<file path="src/rtl/md_pkg.sv">
// md_pkg: shared opcode/funct encodings and default latencies
// for the multiply/divide hazard controller.
package md_pkg;

  localparam logic [5:0] OP_SPECIAL = 6'b000000;

  localparam logic [5:0] FN_MFHI  = 6'd16;
  localparam logic [5:0] FN_MTHI  = 6'd17;
  localparam logic [5:0] FN_MFLO  = 6'd18;
  localparam logic [5:0] FN_MTLO  = 6'd19;
  localparam logic [5:0] FN_MULT  = 6'd24;
  localparam logic [5:0] FN_MULTU = 6'd25;
  localparam logic [5:0] FN_DIV   = 6'd26;
  localparam logic [5:0] FN_DIVU  = 6'd27;

  localparam int MUL_CYCLES_DEF = 5;
  localparam int DIV_CYCLES_DEF = 10;
  localparam int CNT_W_DEF      = 4;

endpackage

</file>
<file path="src/rtl/md_hazard_ctrl_if.sv">
// md_hazard_ctrl_if: pipeline <-> hazard controller bundle.
// master = pipeline side (drives instrs/busy), slave = controller.
interface md_hazard_ctrl_if;

  logic [31:0] instr_d;
  logic [31:0] instr_e;
  logic        md_busy;
  logic        md_start;
  logic        stall_d;
  logic        md_pending;

  modport master (
    output instr_d,
    output instr_e,
    output md_busy,
    input  md_start,
    input  stall_d,
    input  md_pending
  );

  modport slave (
    input  instr_d,
    input  instr_e,
    input  md_busy,
    output md_start,
    output stall_d,
    output md_pending
  );

endinterface

</file>
<file path="src/rtl/md_class.sv">
// md_class: combinational decode of one instruction.
// in: instr[31:0]; out: is_md, is_hilo, is_div.
module md_class
  import md_pkg::*;
(
  input  logic [31:0] instr,
  output logic        is_md,
  output logic        is_hilo,
  output logic        is_div
);

  logic       special;
  logic [5:0] fn;
  logic       mv;
  logic       unused_bits;

  assign special = (instr[31:26] == OP_SPECIAL);
  assign fn      = instr[5:0];

  always_comb begin
    is_md  = 1'b0;
    is_div = 1'b0;
    mv     = 1'b0;
    if (special) begin
      unique case (fn)
        FN_MULT, FN_MULTU: is_md = 1'b1;
        FN_DIV, FN_DIVU: begin
          is_md  = 1'b1;
          is_div = 1'b1;
        end
        FN_MFHI, FN_MTHI,
        FN_MFLO, FN_MTLO: mv = 1'b1;
        default: ;
      endcase
    end
  end

  assign is_hilo = is_md | mv;

  assign unused_bits = ^instr[25:6];

endmodule

</file>
<file path="src/rtl/md_hazard_ctrl.sv">
// md_hazard_ctrl: HI/LO hazard stall, shadow latency counter
// and stall statistics. Optional checker: define MD_CHECK_EN.
// Ports: clk, reset (sync, active-high), bus (slave modport),
// stall_cycles[31:0] (saturating), md_err (sticky, or 0).
module md_hazard_ctrl
  import md_pkg::*;
#(
  parameter int MUL_CYCLES = MUL_CYCLES_DEF,
  parameter int DIV_CYCLES = DIV_CYCLES_DEF,
  parameter int CNT_W      = CNT_W_DEF
) (
  input  logic              clk,
  input  logic              reset,
  md_hazard_ctrl_if.slave   bus,
  output logic [31:0]       stall_cycles,
  output logic              md_err
);

  localparam logic [CNT_W-1:0] MUL_LD = CNT_W'(MUL_CYCLES);
  localparam logic [CNT_W-1:0] DIV_LD = CNT_W'(DIV_CYCLES);

  logic md_d, hilo_d, div_d;
  logic md_e, hilo_e, div_e;
  logic unused_cls;

  md_class u_class_d (
    .instr   (bus.instr_d),
    .is_md   (md_d),
    .is_hilo (hilo_d),
    .is_div  (div_d)
  );

  md_class u_class_e (
    .instr   (bus.instr_e),
    .is_md   (md_e),
    .is_hilo (hilo_e),
    .is_div  (div_e)
  );

  assign unused_cls = md_d ^ div_d ^ hilo_e;

  logic [CNT_W-1:0] cnt;
  logic [31:0]      stall_cnt;
  logic             pend;
  logic             stall;

  assign pend  = (cnt != '0);
  // busy is ORed in so a unit slower than MUL/DIV_CYCLES stays safe
  assign stall = hilo_d & (md_e | pend | bus.md_busy);

  assign bus.md_start   = md_e;
  assign bus.md_pending = pend;
  assign bus.stall_d    = stall;
  assign stall_cycles   = stall_cnt;

  // a new op reloads even if one is still counting (last wins)
  always_ff @(posedge clk) begin
    if (reset) begin
      cnt <= '0;
    end else if (md_e) begin
      cnt <= div_e ? DIV_LD : MUL_LD;
    end else if (pend) begin
      cnt <= cnt - 1'b1;
    end
  end

  always_ff @(posedge clk) begin
    if (reset) begin
      stall_cnt <= '0;
    end else if (stall && (stall_cnt != '1)) begin
      stall_cnt <= stall_cnt + 32'd1;
    end
  end

`ifdef MD_CHECK_EN
  logic err_q;

  always_ff @(posedge clk) begin
    if (reset) begin
      err_q <= 1'b0;
    end else if ((!md_e && (bus.md_busy != pend))
                 || (md_e && pend)) begin
      err_q <= 1'b1;
    end
  end

  assign md_err = err_q;
`else
  assign md_err = 1'b0;
`endif

endmodule
</file>
<file path="src/flat_wrapper.sv">
// flat-port wrapper written by rule: the top's interface ports become plain ports
module md_hazard_ctrl_flat import md_pkg::*;
#(
  parameter int MUL_CYCLES = MUL_CYCLES_DEF,
  parameter int DIV_CYCLES = DIV_CYCLES_DEF,
  parameter int CNT_W      = CNT_W_DEF
)
  (clk, reset, stall_cycles, md_err, bus_instr_d, bus_instr_e, bus_md_busy, bus_md_start, bus_stall_d, bus_md_pending);
  md_hazard_ctrl_if bus_i ();
  input  logic clk;
  input  logic reset;
  output logic [31:0] stall_cycles;
  output logic md_err;
  input wire logic [$bits(bus_i.instr_d)-1:0] bus_instr_d;
  input wire logic [$bits(bus_i.instr_e)-1:0] bus_instr_e;
  input wire logic [$bits(bus_i.md_busy)-1:0] bus_md_busy;
  output wire logic [$bits(bus_i.md_start)-1:0] bus_md_start;
  output wire logic [$bits(bus_i.stall_d)-1:0] bus_stall_d;
  output wire logic [$bits(bus_i.md_pending)-1:0] bus_md_pending;
  assign bus_i.instr_d = bus_instr_d;
  assign bus_i.instr_e = bus_instr_e;
  assign bus_i.md_busy = bus_md_busy;
  assign bus_md_start = bus_i.md_start;
  assign bus_stall_d = bus_i.stall_d;
  assign bus_md_pending = bus_i.md_pending;
  md_hazard_ctrl #(.MUL_CYCLES(MUL_CYCLES), .DIV_CYCLES(DIV_CYCLES), .CNT_W(CNT_W)) u_core (.clk(clk), .reset(reset), .bus(bus_i), .stall_cycles(stall_cycles), .md_err(md_err));
endmodule
</file>
<file path="config.mk">
export PLATFORM = ihp-sg13g2
export DESIGN_NAME = md_hazard_ctrl_flat
export DESIGN_NICKNAME = d
export VERILOG_FILES = /design/src/rtl/md_pkg.sv /design/src/rtl/md_hazard_ctrl_if.sv /design/src/rtl/md_class.sv /design/src/rtl/md_hazard_ctrl.sv /design/src/flat_wrapper.sv
export SDC_FILE = /design/constraint.sdc
export NUM_CORES = 1
export LEC_CHECK = 0
export BUFFER_PORTS_ARGS = -buffer_cell sg13g2_buf_4
export CAP_MARGIN = 20
export CORE_MARGIN = 17
export CORE_UTILIZATION = 40
export CTS_CLUSTER_SIZE = 7
export DETAILED_ROUTE_END_ITERATION = 16
export PLACE_DENSITY = 0.67
export SLEW_MARGIN = 20
export SYNTH_ARGS = -nofsm -noshare
export SYNTH_HDL_FRONTEND = slang
export SYNTH_SLANG_ARGS = --single-unit
</file>
<file path="constraint.sdc">
create_clock -name clk -period 1.7 [get_ports clk]
set_input_delay 0.34 -clock clk [delete_from_list [all_inputs] [get_ports clk]]
set_output_delay 0.34 -clock clk [all_outputs]
set_load 0.005 [all_outputs]
</file>
==> flow_summary.json, run 1 <==
{
  "final_nets": 444,
  "vias": 2074,
  "synth_mux_area_share_pct": 11.43,
  "clk_latency_ns": 0.22,
  "hold_path.class": "flip-flop to flip-flop",
  "synthCells": 264,
  "ys_types": 28,
  "fp.dieArea_um2": 18380,
  "clock_path_buffers": 2,
  "synthesis.area_um2": 4128,
  "initial_core_util_pct": 41.47,
  "required_ns": 1.36,
  "synth_top_area_cell": "dfrbpq_1",
  "finalSetupViolCount": 0,
  "worst-path-max-fanout": 6,
  "endpoint_kind": "primary output",
  "track_usage_pct": 6.430,
  "status": "completed",
  "synthXorXnorAreaFrac_pct": 0,
  "rsz0062_at_grt": "no",
  "num_antenna_cells": 0,
  "port_buffers": 57,
  "seq_area_frac_synth_pct": 42.73,
  "cts_root_buf": "buf_4",
  "drive_above_1_share_pct": 21.64,
  "syn_area_per_cell_um2": 15.64,
  "synth.most_common_cell": "nor2_1",
  "post-dp-hpwl_um": 6600,
  "crit_slowest_cell": "a21o_2",
  "tns_ns": 0,
  "viasPerCell": 5.472,
  "maxCapViolCount": 0,
  "gr-total-overflow": 0,
  "powerDensity_nw_per_um2": 308.9,
  "synth_compound_area_share_pct": 4.132,
  "skew_ns": 0.005281,
  "io_pins": 103,
  "synthToLayoutAreaGrowth_pct": 31.74,
  "synth_comb_area_leader": "simple AND/OR/NAND/NOR gates",
  "totalWireLength_um": 8071,
  "nWellTaps": 0,
  "grt_pass1_vias": 2110,
  "synth-simple-area-share_pct": 36.57,
  "grt_max_degree": 9,
  "vdd_drop_max_v": 0.002208,
  "synthTopCellsByArea": "dfrbpq_1 (43%), mux2_1 (11%), nor2_1 (7.6%)",
  "post-cts-setup-buffer-count": 0,
  "finalCriticalPeriod_ns": 1.511,
  "synth-seq-cells": 36,
  "cts_resized": 0,
  "rows": 26,
  "report.power.total_uw": 1680,
  "power.leakage_uw": 0.3082,
  "postRouteAntennaNets": 0,
  "cpMostUsedCell": "buf_4",
  "drv_slew": 0,
  "numCtsBuffers": 9,
  "slowest_delay_ns": 0.24,
  "fmax_mhz": 661.8,
  "clock-sinks": 36,
  "critPathKind": "input port to primary output",
  "coreArea_um2": 9954,
  "cts_tree": "done",
  "clkTransAtPathRegs_ns": 0.04,
  "worst_slew_pin_slew_ns": 0.2898,
  "finalWeightedCongestion": 0.5659,
  "antenna_found_initial": 0,
  "period_share_pct": 88.88,
  "drc": 0,
  "synth_top_area_share_pct": 42.73,
  "wl_per_cell_um": 21.30,
  "max-slew-margin-rel_pct": 88.44,
  "drtPass1Iterations": 4,
  "fp.dieW_um": 135.6,
  "worstPathCellList": "buf_4 > nor4_2 > nand4_1 > a21o_2 > inv_2 > buf_4",
  "hold_viol": 0,
  "die_y_um": 135.6,
  "start_kind": "input port",
  "cts_hold_buf": 0,
  "grt_pass1_wl_um": 13260,
  "h-tree-depth": 3,
  "arrival_ns": 1.17,
  "drt_iter0_drc": 82,
  "synth_warnings": 1,
  "hold-worst-slack_ns": 0.3175,
  "synthTopCellsByCount": "nor2_1 (43), dfrbpq_1 (36), mux2_1 (26)",
  "ys.flop_type": "dfrbpq_1",
  "drv_fanout": 0
}
-- report_power, final --
group | switching, uW | total (uW) | internal [uW]
logic | 62.7 | 123 | 60.0
registers | 3.91 | 1160 | 1150
clock network | 200 | 401 | 201
total | 266 | 1680 | 1410
-- layer usage --
| metal | track usage (%) | share of wire, % | routed length [um] |
|---|---|---|---|
| Metal4 | 0 | 1.9 | 156 |
| Metal3 | 10.88 | 47 | 3778 |
| Metal2 | 15.32 | 51 | 4110 |
| Metal5 | 0 | 0.32 | 26 |
-- cell type report --
class	instances	area, um^2
flip-flops and latches	36	1764
tie cells	37	268.5
repair buffers	81	1022
clock buffers	9	130.6
fillers	578	4516
clock inverters	4	21.77
multi-input cells	198	2154
inverters	14	78.02
-- stage by stage --
stage | setup slack [ns] | util (%) | cells | area (um^2)
6_report | 0.1890 | 54.63 | 379 | 5438
2_1_floorplan | 0.2997 | - | 299 | 4382
3_3_place_gp | 0.1011 | 53.06 | 366 | 5282
5_1_grt | 0.07730 | 54.63 | 379 | 5438
3_5_place_dp | 0.09148 | 53.06 | 366 | 5282
4_1_cts | 0.05972 | 54.59 | 379 | 5434
-- critical path: cells and delay by family --
| family | cells | cell delay (ns) |
|---|---|---|
| buf+inv | 3 | 0.26 |
| compound gates | 1 | 0.24 |
| simple gates | 2 | 0.35 |
-- registers in the layout (all words and copies together), names as in the netlist --
name                 flops
u_core.stall_cycles     32
u_core.cnt               4
-- cells in the final DEF, fill, tap and decap left out, drive strengths merged --
| cell type | count |
|---|---|
| dfrbpq | 36 |
| tiehi | 36 |
| or4 | 4 |
| nand2b | 3 |
| or2 | 2 |
| nor2 | 43 |
| o21ai | 5 |
| nor2b | 21 |
| nor4 | 17 |
| tielo | 1 |
| buf | 90 |
| nand2 | 15 |
| a221oi | 4 |
| a21o | 1 |
| nand3 | 10 |
| nor3 | 16 |
| a21oi | 6 |
| mux2 | 26 |
| inv | 18 |
| nand4 | 11 |
| and2 | 5 |
| or3 | 3 |
| and4 | 6 |
-- kinds of logic after synthesis --
kind of cell    Yosys count
flops                    36
simple gates            156
mux                      26
buf+inv                  28
compound gates           16
other cells               2
-- final timing paths --
kind | from | end | slack (ns) | cells past startpoint
worst max-delay path | bus_instr_e[30] | bus_stall_d | 0.19 | 6
worst min-delay path | u_core.cnt[3] | u_core.cnt[3] | 0.32 | 2
worst max register to register | u_core.stall_cycles[0] | u_core.stall_cycles[22] | 0.22 | 6
worst min register to register | u_core.cnt[3] | u_core.cnt[3] | 0.32 | 2
Note: power is estimated with default switching activity, not from simulation.
==> run 2, diff against run 1 <==
--- a/config.mk
+++ b/config.mk
@@ -16,3 +16,4 @@
 export SYNTH_ARGS = -nofsm -noshare
 export SYNTH_HDL_FRONTEND = slang
 export SYNTH_SLANG_ARGS = --single-unit
+export TNS_END_PERCENT = 50
==> constraint.sdc (replaced) <==
create_clock -name clk -period 1.5 [get_ports clk]
set_input_delay 0.3 -clock clk [delete_from_list [all_inputs] [get_ports clk]]
set_output_delay 0.3 -clock clk [all_outputs]
set_load 0.005 [all_outputs]
==> flow_summary.json, run 2 (synthesis results as in run 1) <==
{
  "io_pins": 103,
  "drt_iter0_drc": 144,
  "drv_fanout": 0,
  "hold-worst-slack_ns": 0.2798,
  "required_ns": 1.61,
  "drc": 0,
  "port_buffers": 57,
  "hold_viol": 0,
  "p_sw_uw": 310.1,
  "track_usage_pct": 6.770,
  "grt_pass1_vias": 2204,
  "switching_share_pct": 16.20,
  "maxCapViolCount": 0,
  "postRouteAntennaNets": 0,
  "grt_max_degree": 9,
  "finalCriticalPeriod_ns": 1.401,
  "die_y_um": 135.6,
  "worst_slew_pin_slew_ns": 0.2965,
  "coreArea_um2": 9954,
  "drive_above_1_share_pct": 21.50,
  "finalSetupViolCount": 0,
  "worst-path-max-fanout": 8,
  "h-tree-depth": 3,
  "arrival_ns": 1.51,
  "synthToLayoutAreaGrowth_pct": 35.78,
  "clkTransAtPathRegs_ns": 0.04,
  "clock_path_buffers": 2,
  "status": "completed",
  "drv_slew": 0,
  "final_nets": 465,
  "cp-startpoint": "u_core.stall_cycles[1]",
  "cp.buffers_inverters": 1,
  "initial_core_util_pct": 41.47,
  "grt_pass1_wl_um": 13910,
  "slowest_delay_ns": 0.24,
  "clk_latency_ns": 0.23,
  "cts_root_buf": "buf_4",
  "clockPowerShare_pct": 24.0,
  "powerDensity_nw_per_um2": 341.5,
  "totalWireLength_um": 8479,
  "start_kind": "flip-flop",
  "nWellTaps": 0,
  "cts_hold_buf": 0,
  "num_antenna_cells": 0,
  "endpoint_kind": "flip-flop",
  "worstPathCellList": "and4_2 > and4_1 > nand2_2 > buf_4 > nor4_1 > mux2_1",
  "max-slew-margin-rel_pct": 88.18,
  "report.power.total_uw": 1914,
  "viasPerCell": 5.318,
  "comb_power_share_pct": 7.6,
  "seqPwrFrac_pct": 68.4,
  "gr-total-overflow": 0,
  "crit_slowest_cell": "dfrbpq_1",
  "largest_reg_flops": 32,
  "finalWeightedCongestion": 0.5716,
  "fmax_mhz": 713.9,
  "p_int_uw": 1604,
  "min_from": "bus_instr_e[1]",
  "rsz0062_at_grt": "no",
  "period_share_pct": 93.38,
  "wl_per_cell_um": 21.20,
  "antenna_found_initial": 0,
  "r2r_start": "u_core.stall_cycles[1]",
  "cts_tree": "done",
  "mostFrequentLayoutCell": "buf_4",
  "post-dp-hpwl_um": 6923,
  "critPathKind": "flip-flop to flip-flop",
  "fp.dieArea_um2": 18380,
  "crit_family": "simple AND/OR/NAND/NOR gates",
  "vias": 2127,
  "vdd_drop_max_v": 0.003661,
  "drtPass1Iterations": 4,
  "clock-sinks": 36,
  "rows": 26,
  "power.leakage_uw": 0.2975,
  "numCtsBuffers": 9,
  "hold_path.class": "input port to flip-flop",
  "fp.dieW_um": 135.6,
  "skew_ns": 0.007101,
  "layout_common_cells": "buf_4 (69), nor2_1 (42), buf_1 (38), dfrbpq_1 (36), tiehi (36)"
}
==> run 2: worst reg2reg max path: cells and delay by family, from the launching register on <==
family                 cells  stage delay [ns]
AND/OR/NAND/NOR            4             0.72
flip-flops                 1             0.24
multiplexers               1             0.20
buffers and inverters      1             0.11
==> run 2: stage by stage <==
stage                     utilization [%]  TNS (ns)  area, um^2  setup slack, ns  instances
after global placement              54.54  -0.09266        5429         -0.02462        385
after CTS                           56.09         0        5583          0.03490        398
after global routing                56.31         0        5605         0.003745        400
final                               56.31         0        5605          0.09931        400
after floorplan                         -         0        4382           0.1397        299
after detailed placement            54.54   -0.1383        5429         -0.04163        385
==> run 2: final timing paths <==
path,endpoint,slack (ns),depth (start not counted)
max,u_core.stall_cycles[29],0.1,6
min,u_core.cnt[1],0.28,3
max reg2reg,u_core.stall_cycles[29],0.1,6
min reg2reg,u_core.stall_cycles[27],0.33,2
==> run 2: what timing repair did <==
item	4_1_cts	5_1_grt
resized for setup	1	3
endpoints found under the setup margin	1	5
setup buffers	0	2
pin swaps	0	2
==> run 2: cell type report <==
| type | instances | area [um^2] |
|---|---|---|
| Fill cell | 576 | 4349 |
| Multi-Input combinational cell | 198 | 2159 |
| Sequential cell | 36 | 1764 |
| Timing Repair Buffer | 102 | 1183 |
| Tie cell | 37 | 268.5 |
| Clock buffer | 9 | 130.6 |
| Inverter | 14 | 78.02 |
| Clock inverter | 4 | 21.77 |
==> run 2: layer usage <==
metal | track usage, % | wire, um | up-vias
Metal1 | - | - | 1196
Metal2 | 17.54 | 4551 | 894
Metal3 | 10.37 | 3740 | 37
Metal4 | 0 | 186 | 0
Metal5 | 0 | 0 | -
==> run 2: power by group through the flow <==
stage | sequential (uW) | combinational (uW) | clock, uW
floorplan | 1320 | 76.9 | 0
global placement | 1330 | 137 | 0
detailed placement | 1330 | 143 | 0
CTS | 1310 | 143 | 478
global route | 1310 | 165 | 519
finish | 1310 | 145 | 459
==> run 3, diff against run 2 <==
==> constraint.sdc (replaced) <==
create_clock -name clk -period 1.5 [get_ports clk]
set_input_delay 0.15 -clock clk [delete_from_list [all_inputs] [get_ports clk]]
set_output_delay 0.15 -clock clk [all_outputs]
set_load 0.005 [all_outputs]
==> flow_summary.json, run 3 (synthesis results as in run 1) <==
{
  "viasPerCell": 5.457,
  "fmax_mhz": 724.5,
  "track_usage_pct": 6.564,
  "fin_util_pct": 55.81,
  "port_buffers": 57,
  "nWellTaps": 0,
  "wl_metal3_um": 3792,
  "period_share_pct": 92.01,
  "multi_input_area_um2": 2154,
  "mostFrequentLayoutCell": "buf_4",
  "vdd_drop_max_v": 0.003401,
  "seqPwrFrac_pct": 68.7,
  "cts_hold_buf": 0,
  "worst_slew_pin_slew_ns": 0.3004,
  "clk_latency_ns": 0.23,
  "cts_tree": "done",
  "grt_pass1_vias": 2188,
  "power.leakage_uw": 0.3003,
  "clockPowerShare_pct": 24.0,
  "wl_metal4_um": 213,
  "powerDensity_nw_per_um2": 343.5,
  "critPathKind": "flip-flop to flip-flop",
  "antenna_found_initial": 0,
  "totalWireLength_um": 8193,
  "start_kind": "flip-flop",
  "arrival_ns": 1.50,
  "drv_slew": 0,
  "drt-metal2-wl_um": 4186,
  "switching_share_pct": 16.06,
  "drc": 0,
  "initial_core_util_pct": 41.47,
  "reg2reg_depth": 6,
  "wl_per_cell_um": 20.79,
  "regArea_um2": 1764,
  "vias": 2150,
  "comb_power_share_pct": 7.3,
  "skew_ns": 0.004682,
  "p_int_uw": 1602,
  "numCtsBuffers": 9,
  "required_ns": 1.62,
  "grt_pass1_wl_um": 13310,
  "io_pins": 103,
  "cts_root_buf": "buf_4",
  "rows": 26,
  "clock_path_buffers": 2,
  "drv_fanout": 0,
  "worst-path-max-fanout": 8,
  "tns_ns": 0,
  "die_y_um": 135.6,
  "clkTransAtPathRegs_ns": 0.04,
  "coreArea_um2": 9954,
  "num_antenna_cells": 0,
  "finalSetupViolCount": 0,
  "hold_viol": 0,
  "clock-sinks": 36,
  "fp.dieArea_um2": 18380,
  "rsz0062_at_grt": "no",
  "fp.dieW_um": 135.6,
  "p_sw_uw": 306.5,
  "drtPass1Iterations": 4,
  "status": "completed",
  "gr-total-overflow": 0,
  "hold_path.class": "input port to flip-flop",
  "maxCapViolCount": 0,
  "drive_above_1_share_pct": 21.32,
  "endpoint_kind": "flip-flop",
  "max-slew-margin-rel_pct": 88.02,
  "postRouteAntennaNets": 0,
  "layout_common_cells": "buf_4 (69), nor2_1 (43), dfrbpq_1 (36), tiehi (36), buf_1 (32)",
  "drt_iter0_drc": 170,
  "fill_cells": 569,
  "synthToLayoutAreaGrowth_pct": 34.59,
  "post-cts-setup-buffer-count": 0,
  "grt_max_degree": 9,
  "h-tree-depth": 3,
  "whs_path_depth": 3,
  "finalCriticalPeriod_ns": 1.380,
  "post-dp-hpwl_um": 6652,
  "final_nets": 459,
  "largest_reg_flops": 32,
  "finalWeightedCongestion": 0.5539
}
run 3: cell count changes in the layout (fill, tap and decap cells not counted), sizes merged:
cell	previous run	this run
buf	111	105
run 3: worst max-delay path, cell delays in order (launching register included):
cell	delay [ns]
dfrbpq_1	0.23
and4_1	0.21
and4_1	0.22
nand2_2	0.09
buf_4	0.11
nor4_1	0.19
mux2_1	0.20
run 3: timing repair:
action	CTS	global route
endpoints found under the hold margin	0	0
setup endpoints to repair	0	1
resized for setup	0	2
run 3: area by class of cell:
type / count / area share (%)
tie cells: 37 / 4.833
repair buffers: 96 / 20.51
clock buffers: 9 / 2.351
inverters: 14 / 1.404
flip-flops and latches: 36 / 31.74
clock inverters: 4 / 0.3919
multi-input cells: 198 / 38.77
run 3: through the flow:
step | power [uW] | cells | area [um^2] | setup WS [ns] | hold WS, ns
finish | 1908 | 394 | 5556 | 0.1198 | 0.1308
CTS | 1924 | 394 | 5552 | 0.007418 | 0.1147
floorplan | 1402 | 299 | 4382 | 0.2656 | 0.2820
global placement | 1461 | 381 | 5400 | 0.09899 | 0.3138
global route | 1986 | 394 | 5556 | 0.004259 | 0.1026
detailed placement | 1465 | 381 | 5400 | 0.09357 | 0.3114
run 3: worst paths after layout:
path | from | end | slack (ns)
hold / removal | bus_instr_e[1] | u_core.cnt[3] | 0.13
hold reg to reg | u_core.cnt[3] | u_core.cnt[3] | 0.32
setup reg to reg | u_core.stall_cycles[8] | u_core.stall_cycles[29] | 0.12
setup / recovery | u_core.stall_cycles[8] | u_core.stall_cycles[29] | 0.12
run 3: metal layers:
metal   vias up  part of all wire (%)  GRT usage, %
Metal1     1179                     -             -
Metal2      929                    51         16.49
Metal3       42                    46         10.45
Metal4        0                   2.6             0
Metal5        -                     0             0
run 3: power by group through the flow:
stage          logic, uW  clock network, uW  registers, uW
5_1_grt              158                519           1310
4_1_cts              140                475           1310
2_1_floorplan       76.9                  0           1320
3_5_place_dp         140                  0           1330
6_report             140                459           1310
3_3_place_gp         135                  0           1330
